`src/rtl/edge_event_counter_pkg.sv`:
```
// Shared types and helpers for the edge event counter and its sync/edge-detect stage.
package edge_event_counter_pkg;

    typedef enum logic [1:0] {
        IDLE = 2'd0,
        RUN  = 2'd1,
        SAT  = 2'd2
    } state_t;

    // Saturation value of a WIDTH-bit counter.
    function automatic int max_count(input int width);
        return (1 << width) - 1;
    endfunction

endpackage

```
`src/rtl/edge_detect_sync.sv`:
```
// Two-flop sample of din and rising-edge detect; ev is high for one cycle per 0->1 of s1.
module edge_detect_sync (
    input  logic clk,
    input  logic rst,
    input  logic din,
    output logic ev
);

    logic s1, s2;

    always_ff @(posedge clk or posedge rst) begin
        if (rst) begin
            s1 <= 1'b0;
            s2 <= 1'b0;
        end else begin
            s1 <= din;
            s2 <= s1;
        end
    end

    assign ev = s1 & ~s2;

endmodule

```
`src/rtl/edge_event_counter.sv`:
```
// Counts rising edges of din into a saturating counter with sticky threshold and overflow flags.
module edge_event_counter
    import edge_event_counter_pkg::*;
#(
    parameter int WIDTH  = 8,
    parameter int THRESH = 4
) (
    input  logic             clk,
    input  logic             rst,
    input  logic             din,
    input  logic             en,
    input  logic             clr,
    output logic [WIDTH-1:0] count,
    output logic             rise,
    output logic             hit,
    output logic             ovf,
    output logic [1:0]       state
);

    localparam int MAX_I = max_count(WIDTH);

    if (WIDTH < 2 || WIDTH > 16) begin : g_bad_width
        $error("edge_event_counter: WIDTH must be in 2..16");
    end
    if (THRESH < 1 || THRESH > MAX_I) begin : g_bad_thresh
        $error("edge_event_counter: THRESH must be in 1..2**WIDTH-1");
    end

    localparam logic [WIDTH-1:0] MAX_V = WIDTH'(MAX_I);
    localparam logic [WIDTH-1:0] THR_V = WIDTH'(THRESH);

    logic             ev;
    logic [WIDTH-1:0] count_nxt, count_inc;
    logic             hit_nxt, ovf_nxt, inc;
    state_t           st_q, st_nxt;

    edge_detect_sync u_sync (
        .clk (clk),
        .rst (rst),
        .din (din),
        .ev  (ev)
    );

    assign count_inc = count + WIDTH'(1);
    assign inc       = ev & en & (count != MAX_V);

    always_ff @(posedge clk or posedge rst) begin
        if (rst) begin
            count <= '0;
            rise  <= 1'b0;
            hit   <= 1'b0;
            ovf   <= 1'b0;
            st_q  <= IDLE;
        end else begin
            count <= count_nxt;
            rise  <= ev & en;
            hit   <= hit_nxt;
            ovf   <= ovf_nxt;
            st_q  <= st_nxt;
        end
    end

    always_comb begin
        count_nxt = count;
        hit_nxt   = hit;
        ovf_nxt   = ovf;
        st_nxt    = st_q;
        if (clr) begin
            // clear wins; an edge in the same cycle is dropped
            count_nxt = '0;
            hit_nxt   = 1'b0;
            ovf_nxt   = 1'b0;
            st_nxt    = IDLE;
        end else begin
            if (inc) begin
                count_nxt = count_inc;
                if (count_inc == THR_V) hit_nxt = 1'b1;
            end else if (ev & en) begin
                ovf_nxt = 1'b1;
            end
            case (st_q)
                IDLE:    if (inc) st_nxt = (count_inc == MAX_V) ? SAT : RUN;
                RUN:     if (inc && count_inc == MAX_V) st_nxt = SAT;
                SAT:     st_nxt = SAT;
                default: st_nxt = IDLE;
            endcase
        end
    end

    assign state = st_q;

endmodule

```
`config.mk`:
```
export PLATFORM = ihp-sg13g2
export DESIGN_NAME = edge_event_counter
export DESIGN_NICKNAME = d
export VERILOG_FILES = /design/src/rtl/edge_event_counter_pkg.sv /design/src/rtl/edge_detect_sync.sv /design/src/rtl/edge_event_counter.sv
export SDC_FILE = /design/constraint.sdc
export NUM_CORES = 1
export LEC_CHECK = 0
export CAP_MARGIN = 0
export CORE_AREA = 20 20 83 86
export CTS_CLUSTER_DIAMETER = 120
export CTS_CLUSTER_SIZE = 7
export DETAILED_ROUTE_END_ITERATION = 6
export DIE_AREA = 0 0 103 106
export DONT_BUFFER_PORTS = 1
export PLACE_DENSITY = 0.56
export REMOVE_ABC_BUFFERS = 1
export SLEW_MARGIN = 20
export SYNTH_ARGS = -nofsm -noshare
export SYNTH_HDL_FRONTEND = slang
export SYNTH_HIERARCHICAL = 1
export SYNTH_SLANG_ARGS = --single-unit
```
`constraint.sdc`:
```
create_clock -name clk -period 0.9 [get_ports clk]
set_input_delay 0.18 -clock clk [delete_from_list [all_inputs] [get_ports clk]]
set_output_delay 0.18 -clock clk [all_outputs]
set_load 0.03 [all_outputs]
```
==> qor.txt, run 1 <==
area of the multi-input gates: 518.9 µm²
Top FF cell, synth: dfrbpq_1
initial antenna violation count: 0
Critical Path AT: 1.00 ns
r2r endpoint: count[5]
tap cells: 0
RSZ-0062 raised after global routing: yes
worst skew pair latency: 0.18 ns
pwr/cell area: 790.9 mW/mm²
final hold viol count: 0
timing-limited maximum frequency: 1067 MHz
total power: 1.208 mW
Total Routing Usage GR: 3.372%
Slew @ Worst Pin: 0.2053 ns
vias in the first global route: 599
clock slew at reported path FFs: 0.05 ns
DRT Pass-1 Iters: 4
DIE AREA: 0.01092 mm²
Final Skew: 0.003705 ns
HP Class: in -> reg
largest net degree at the start of global routing: 12
GP Congestion: 0.4839
initial drt markers: 25
Die Y: 106 µm
Vias/cell: 6.222
TritonCTS clock tree: built
hold path startpoint: din
number of synthesis warnings: 4
origin of the worst setup path: u_sync/s1
Residual DRC: 0
leak pwr: 146.5 nW
CTS Buf Count: 5
share of layout cells above drive strength 1: 14.14%
Final Critical Period: 0.9375 ns
Mapped Area: 0.001306 mm²
CTS root buf: buf_2
# IOs: 18
port bufs: 0
Fin Hold WS: 0.02665 ns
H-tree levels: 2
crit path capture type: register
final setup margin: -0.03748 ns
Yosys cell types: 23
status: complete, but fails checks
Sum Neg Setup Slack: -0.1116 ns
Core ar.: 0.003774 mm²
fin crit share: 104.2%
CTS Sinks: 15
Starting Density: 34.62%
WL/cell: 25.03 µm
FF-to-FF Start: u_sync/s1
hold_buf cts: 0
Max Slew Vio Count: 0
register area share after synthesis: 56.25%
dpl cell area: 0.001432 mm²
commonest non-fill, non-tap cells in the layout: buf_1 (18), dfrbpq_1 (15), a21oi_1 (9), inv_1 (8), buf_2 (7)
# diodes: 0
leading cell type in the layout, fill and taps excluded: buf_1
max-fanout violation count: 0
finished layout cell area: 0.001528 mm²
row count: 16
HPWL after DPL: 1907 µm
Max-cap violations: 0
Mapped Avg Cell Area: 17.90 µm²
FF+latch count, synth: 15
flop2flop setup slack: -0.04 ns
Max-slew headroom: 91.81%
Layout Nets: 105
Max clock buf depth: 2
Post-Syn Instances: 73
failing checks: setup timing
Routed WL: 2478 µm
critical path launch point type: register
Worst Setup Path Type: reg -> reg
Worst Setup EP: count[5]
Area Growth Syn to Fin: 16.94%
CP required: 0.96 ns
# fillers: 232
FF+latch area: 734.8 µm²
worst vdd ir: 3.411 mV
chip width: 103 µm
first-pass GRT wire length: 3823 µm
total global routing overflow: 0
crit-path max FO: 3
R2R depth: 4
Final ANT Viol Nets: 0
Post-Place Setup Slack: -0.02920 ns
via count: 616
final setup violation count: 5
critical path: stages, from the launching register on:
cell and delay, ns:
dfrbpq_1 0.18, nor2b_2 0.12, and4_1 0.20, and4_1 0.17
mux2_1 0.16
routing by layer:
| layer | vias to the layer above | global-route usage [%] | wire length [µm] |
|---|---|---|---|
| Metal1 | 327 | - | - |
| Metal4 | 0 | 0 | 50 |
| Metal3 | 12 | 5.069 | 1014 |
| Metal5 | - | 0 | 0 |
| Metal2 | 277 | 9.011 | 1413 |
through the flow:
stage | utilization [%] | cells
2_1_floorplan | - | 71
3_3_place_gp | 37.93 | 91
3_5_place_dp | 37.93 | 91
4_1_cts | 39.28 | 97
5_1_grt | 40.48 | 99
6_report | 40.48 | 99
kinds of logic (layout without fill, tap and decap cells):
group	Yosys count	in the layout	share of synthesized area, %
mux	1	1	1.389
simple gates	29	29	23.06
compound gates	18	18	13.61
buf+inv	10	36	5.694
flops	15	15	56.25
layout make-up:
cell class / instances / share of cell area (%)
Sequential cell: 15 / 48.10
Multi-Input combinational cell: 48 / 33.97
Timing Repair Buffer: 22 / 11.64
Clock buffer: 5 / 2.969
Inverter: 8 / 2.969
Clock inverter: 1 / 0.3563
flip-flops by register name (all words and copies together), names as in the netlist:
signal     flops
u_sync/s1      1
ovf            1
state          2
count          8
rise           1
hit            1
u_sync/s2      1
cells in the mapped netlist, drive strengths merged, types with 2 or more instances:
| library cell | count | area, µm² |
|---|---|---|
| nand4 | 3 | 32.66 |
| and2 | 3 | 27.22 |
| nor3 | 2 | 18.14 |
| nand3 | 2 | 18.14 |
| or2 | 4 | 36.29 |
| and4 | 4 | 58.06 |
| a21oi | 9 | 81.65 |
| buf | 2 | 30.84 |
| a221oi | 2 | 29.03 |
| dfrbpq | 15 | 734.8 |
| inv | 8 | 43.55 |
| nor4 | 2 | 21.77 |
| nor2b | 2 | 21.77 |
| nand2 | 3 | 21.77 |
| o21ai | 6 | 54.43 |
repair_timing:
item / 4_1_cts / 5_1_grt
resized for setup: 0 / 6
pin swaps: 2 / 2
hold endpoints to repair: 0 / 0
endpoints found under the setup margin: 5 / 11
setup buffers: 0 / 2
worst min-delay path by stage:
stage                     end  slack (ns)  cells past startpoint
CTS                 u_sync/s1        0.02                      0
detailed placement  u_sync/s2        0.20                      0
finish              u_sync/s1        0.03                      0
global route        u_sync/s1      0.0004                      0
floorplan           u_sync/s2        0.19                      0
global placement    u_sync/s2        0.19                      0
power by group:
group / internal, mW / switching, mW
logic: 0.0122 / 0.0217
clock network: 0.113 / 0.146
registers: 0.907 / 0.00769
No activity file was read; power rests on OpenSTA's default activity.
==> run 2: changes to the inputs <==
--- a/config.mk
+++ b/config.mk
@@ -12,7 +12,7 @@
 export DETAILED_ROUTE_END_ITERATION = 6
 export DIE_AREA = 0 0 103 106
 export DONT_BUFFER_PORTS = 1
-export PLACE_DENSITY = 0.56
+export PLACE_DENSITY = 0.54
 export REMOVE_ABC_BUFFERS = 1
 export SLEW_MARGIN = 20
 export SYNTH_ARGS = -nofsm -noshare
==> constraint.sdc (replaced) <==
create_clock -name clk -period 1 [get_ports clk]
set_input_delay 0.2 -clock clk [delete_from_list [all_inputs] [get_ports clk]]
set_output_delay 0.2 -clock clk [all_outputs]
set_load 0.03 [all_outputs]
==> qor.txt, run 2 (same netlist as run 1, synthesis figures left out) <==
HPWL after DPL: 1921 µm (+0.72%)
hold_buf cts: 0 (unchanged)
Final ANT Viol Nets: 0 (unchanged)
largest net degree at the start of global routing: 12 (unchanged)
NetSw: 0.1573 mW (-11%)
critical path's top delay family: simple AND/OR/NAND/NOR gates
first-pass GRT wire length: 4024 µm (+5.3%)
Sum Neg Setup Slack: 0 ns (+0.1116 ns)
CP required: 1.06 ns (+0.10 ns)
tap cells: 0 (unchanged)
Buf+Inv Stages, Crit Path: 0 (unchanged)
DIE AREA: 0.01092 mm² (unchanged)
r2r endpoint: count[5]
commonest non-fill, non-tap cells in the layout: dfrbpq_1 (15), buf_1 (10), inv_1 (9), a21oi_1 (9), buf_2 (8)
pwr/cell area: 759.6 mW/mm² (-3.9%)
Max Slew Vio Count: 0 (unchanged)
worst skew pair latency: 0.18 ns (about the same)
worst vdd ir: 2.974 mV (-13%)
total global routing overflow: 0 (unchanged)
port bufs: 0 (unchanged)
Routed WL: 2510 µm (+1.3%)
Sw Share: 14.52% (-0.037 points)
crit path cell chain: nor2b_2, and4_1, and4_1, mux2_1
WL/cell: 27.89 µm (+11%)
# IOs: 18 (unchanged)
Combinational Power Share: 2.5% (-0.3 points)
Critical Path AT: 1.00 ns (about the same)
Top reg by flops: count
Flop pwr share: 76.0% (+0.3 points)
Int Pwr: 0.9259 mW (-10%)
Worst Setup Path Type: reg -> reg
HP Class: in -> reg
CTS Buf Count: 5 (unchanged)
Fin Hold WS: 0.04239 ns (+0.01575 ns)
flop2flop setup slack: 0.06 ns (+0.10 ns)
crit-path max FO: 3 (unchanged)
DRT Pass-1 Iters: 4 (unchanged)
clock slew at reported path FFs: 0.05 ns (about the same)
Residual DRC: 0 (unchanged)
Final Skew: 0.008647 ns (+0.004942 ns)
Final Critical Period: 0.9380 ns (+0.0005710 ns)
area of the multi-input gates: 497.1 µm² (-4.2%)
hold path startpoint: din
FF-to-FF Start: u_sync/s1
max-fanout violation count: 0 (unchanged)
Max-cap violations: 0 (unchanged)
FF+latch area: 734.8 µm² (unchanged)
fin crit share: 93.80% (-10 points)
timing-limited maximum frequency: 1066 MHz (about the same)
Core ar.: 0.003774 mm² (unchanged)
max incr delay on CP: 0.19 ns (about the same)
Layout Nets: 96 (-8.6%)
total power: 1.083 mW (-10%)
final setup violation count: 0 (-5)
status: complete, no violations
initial drt markers: 51 (+100%)
Total Routing Usage GR: 3.497% (+0.13 points)
H-tree levels: 2 (unchanged)
Worst Hold End: u_sync/s1
critical path's most frequent cell: and4_1
CTS Sinks: 15 (unchanged)
Finished Core Util: 37.79% (-2.7 points)
share of layout cells above drive strength 1: 10.00% (-4.1 points)
Area Growth Syn to Fin: 9.167%
Slew @ Worst Pin: 0.1864 ns (-0.01890 ns)
leading cell type in the layout, fill and taps excluded: dfrbpq_1
via count: 595 (-3.4%)
crit path capture type: register
initial antenna violation count: 0 (unchanged)
clock power share: 21.5% (about the same)
Hold Path Depth: 0 (unchanged)
row count: 16 (unchanged)
R2R depth: 4 (unchanged)
Max-slew headroom: 92.57% (+0.75 points)
CTS root buf: buf_2
# fillers: 251 (+8.2%)
chip width: 103 µm (unchanged)
leak pwr: 149.9 nW (+2.3%)
Starting Density: 34.62% (unchanged)
Max clock buf depth: 2 (unchanged)
vias in the first global route: 589 (-1.7%)
RSZ-0062 raised after global routing: no
Die Y: 106 µm (unchanged)
final hold viol count: 0 (unchanged)
# diodes: 0 (unchanged)
Largest register FFs: 8 (unchanged)
Critical Path Slowest Stage Cell: dfrbpq_1
TritonCTS clock tree: built
Vias/cell: 6.611 (+6.2%)
critical path launch point type: register
GP Congestion: 0.5017 (+3.7%)
==> run 2: what timing repair did <==
| action | 4_1_cts | 5_1_grt |
|---|---|---|
| gates resized for setup | 0 | 1 |
| setup buffers | 0 | 1 |
| endpoints found under the setup margin | 0 | 5 |
==> run 2: final cells by class <==
type	instances	area share (%)
Clock inverter	1	0.3817
Clock buffer	5	3.181
Multi-Input combinational cell	48	34.86
Sequential cell	15	51.53
Inverter	8	3.053
Timing Repair Buffer	13	6.997
==> run 2: power by group through the flow <==
stage | Sequential [mW] | Combinational, mW | Clock, mW
floorplan | 0.836 | 0.0159 | 0
CTS | 0.823 | 0.0275 | 0.240
global placement | 0.835 | 0.0271 | 0
finish | 0.823 | 0.0270 | 0.233
global route | 0.823 | 0.0301 | 0.265
detailed placement | 0.835 | 0.0275 | 0
==> run 2: layer usage <==
metal	vias up	wire (µm)	global-route usage (%)
Metal3	6	1157	5.695
Metal1	307	-	-
Metal4	0	43	0
Metal5	-	0	0
Metal2	282	1310	8.736
==> run 2: worst max path at each step <==
stage / start / endpoint / slack, ns / cells after the start
after global placement: u_sync/s1 / count[5] / 0.06 / 4
final: u_sync/s1 / count[5] / 0.06 / 4
after detailed placement: u_sync/s1 / count[6] / 0.04 / 5
after CTS: u_sync/s1 / count[5] / 0.02 / 4
after global routing: u_sync/s1 / count[7] / 0.002 / 5
after floorplan: count[0] / count[5] / -0.03 / 3
==> run 2: stage by stage <==
| step | instance area, µm² | worst slack, ns | instances |
|---|---|---|---|
| finish | 1426 | 0.06195 | 90 |
| global route | 1426 | 0.001902 | 90 |
| CTS | 1417 | 0.02185 | 89 |
| detailed placement | 1366 | 0.04090 | 83 |
| global placement | 1366 | 0.06299 | 83 |
| floorplan | 1276 | -0.02735 | 71 |
==> run 3: changes to the inputs <==
--- a/config.mk
+++ b/config.mk
@@ -5,7 +5,6 @@
 export SDC_FILE = /design/constraint.sdc
 export NUM_CORES = 1
 export LEC_CHECK = 0
-export CAP_MARGIN = 0
 export CORE_AREA = 20 20 83 86
 export CTS_CLUSTER_DIAMETER = 120
 export CTS_CLUSTER_SIZE = 7
==> constraint.sdc (replaced) <==
create_clock -name clk -period 1.2 [get_ports clk]
set_input_delay 0.24 -clock clk [delete_from_list [all_inputs] [get_ports clk]]
set_output_delay 0.24 -clock clk [all_outputs]
set_load 0.03 [all_outputs]
==> qor.txt, run 3 (same netlist as run 1, synthesis figures left out) <==
Die Y: 106 µm (unchanged)
DRT Pass-1 Iters: 4 (unchanged)
Vias/cell: 6.482 (-1.9%)
Slew @ Worst Pin: 0.2526 ns (+0.06617 ns)
final setup violation count: 0 (unchanged)
CP required: 1.25 ns (+0.19 ns)
max-fanout violation count: 0 (unchanged)
Max clock buf depth: 2 (unchanged)
HP Class: in -> reg
vias in the first global route: 638 (+8.3%)
# diodes: 0 (unchanged)
clock power share: 21.6% (about the same)
Final Skew: 0.009175 ns (+0.0005286 ns)
Post-CTS Setup Repair Bufs: 0 (unchanged)
r2r endpoint: count[3]
total global routing overflow: 0 (unchanged)
Hold Path Depth: 0 (unchanged)
# fillers: 255 (+1.6%)
HPWL after DPL: 1931 µm (+0.53%)
Combinational Power Share: 2.4% (about the same)
Max Slew Vio Count: 0 (unchanged)
first-pass GRT wire length: 3974 µm (-1.2%)
Residual DRC: 0 (unchanged)
TritonCTS clock tree: built
Final Critical Period: 0.9890 ns (+0.05097 ns)
row count: 16 (unchanged)
Core ar.: 0.003774 mm² (unchanged)
flop2flop setup slack: 0.21 ns (+0.15 ns)
Fin Hold WS: 0.07609 ns (+0.03370 ns)
Max-slew headroom: 89.93% (-2.6 points)
hold path startpoint: din
Sw Share: 14.63% (+0.11 points)
Top reg by flops: count
timing-limited maximum frequency: 1011 MHz (-5.2%)
status: complete, no violations
crit-path max FO: 7 (+4)
initial antenna violation count: 0 (unchanged)
# IOs: 18 (unchanged)
clock slew at reported path FFs: 0.05 ns (about the same)
NetSw: 0.1322 mW (-16%)
Starting Density: 34.62% (unchanged)
post_cts resized: 0 (unchanged)
crit path capture type: register
via count: 551 (-7.4%)
critical path launch point type: register
commonest non-fill, non-tap cells in the layout: dfrbpq_1 (15), inv_1 (9), a21oi_1 (9), buf_1 (7)
worst skew pair latency: 0.19 ns (about the same)
FF-to-FF Start: u_sync/s1
Sum Neg Setup Slack: 0 ns (unchanged)
port bufs: 0 (unchanged)
Finished Core Util: 36.73% (-1.1 points)
largest net degree at the start of global routing: 12 (unchanged)
Largest register FFs: 8 (unchanged)
Worst Hold End: u_sync/s1
DIE AREA: 0.01092 mm² (unchanged)
leak pwr: 151.1 nW (+0.83%)
chip width: 103 µm (unchanged)
Area Growth Syn to Fin: 6.111%
R2R depth: 5 (+1)
WL/cell: 28.89 µm (+3.6%)
share of layout cells above drive strength 1: 8.235% (-1.8 points)
tap cells: 0 (unchanged)
final hold viol count: 0 (unchanged)
CTS root buf: buf_2
CTS Sinks: 15 (unchanged)
Layout Nets: 91 (-5.2%)
Max-cap violations: 0 (unchanged)
hold_buf cts: 0 (unchanged)
RSZ-0062 raised after global routing: no
Int Pwr: 0.7711 mW (-17%)
Critical Path AT: 1.04 ns (+0.04 ns)
H-tree levels: 2 (unchanged)
Flop pwr share: 76.0% (about the same)
Final ANT Viol Nets: 0 (unchanged)
Routed WL: 2456 µm (-2.2%)
CTS Buf Count: 5 (unchanged)
GP Congestion: 0.4839 (-3.5%)
Total Routing Usage GR: 3.526% (+0.029 points)
fin crit share: 82.42% (-11 points)
initial drt markers: 27 (-47%)
worst vdd ir: 3.158 mV (+6.2%)
leading cell type in the layout, fill and taps excluded: dfrbpq_1
pwr/cell area: 651.8 mW/mm² (-14%)
Worst Setup Path Type: reg -> reg
[run 3: cell types whose count changed in the layout (fill, tap and decap cells not counted)]
cell	before	now
buf_1	10	7
buf_2	8	6
[run 3: how the worst max path moves through the flow]
| stage | startpoint | endpoint | slack, ns |
|---|---|---|---|
| 2_1_floorplan | count[0] | count[5] | 0.17 |
| 3_3_place_gp | u_sync/s1 | count[3] | 0.23 |
| 3_5_place_dp | u_sync/s1 | count[3] | 0.23 |
| 4_1_cts | u_sync/s1 | count[3] | 0.21 |
| 5_1_grt | u_sync/s1 | count[3] | 0.13 |
| 6_report | u_sync/s1 | count[3] | 0.21 |
[run 3: through the flow]
stage          total power [mW]  setup slack (ns)  std cells  area (µm²)
6_report                 0.9035            0.2110         85        1386
5_1_grt                  0.9298            0.1316         85        1386
4_1_cts                  0.9098            0.2125         85        1386
3_5_place_dp             0.7182            0.2291         79        1335
3_3_place_gp             0.7178            0.2273         79        1335
2_1_floorplan            0.7103            0.1727         71        1276
[run 3: power groups by stage]
stage	combinational, mW	clock (mW)	sequential (mW)
after floorplan	0.0132	0	0.697
after global placement	0.0213	0	0.696
after detailed placement	0.0216	0	0.697
after CTS	0.0217	0.201	0.687
after global routing	0.0243	0.219	0.687
final	0.0213	0.195	0.687
[run 3: final cells by class]
class | count | area, µm² | share of cell area [%]
sequential | 15 | 734.8 | 53.01
inverter | 8 | 43.55 | 3.141
multi-input combinational | 48 | 497.1 | 35.86
clock buffer | 5 | 45.36 | 3.272
timing repair buffer | 8 | 59.88 | 4.319
clock inverter | 1 | 5.443 | 0.3927
[run 3: critical path, stage by stage, from the launching register on]
cell and delay (ns):
dfrbpq_1 0.19, nor2b_2 0.12, and4_1 0.18, buf_1 0.15
and3_1 0.15, a221oi_1 0.07
[run 3: per-layer routing]
layer	up-vias	global-route usage (%)	wire length, µm
Metal1	298	-	-
Metal2	251	8.506	1316
Metal3	2	5.958	1135
Metal4	0	0	4
Metal5	-	0	0
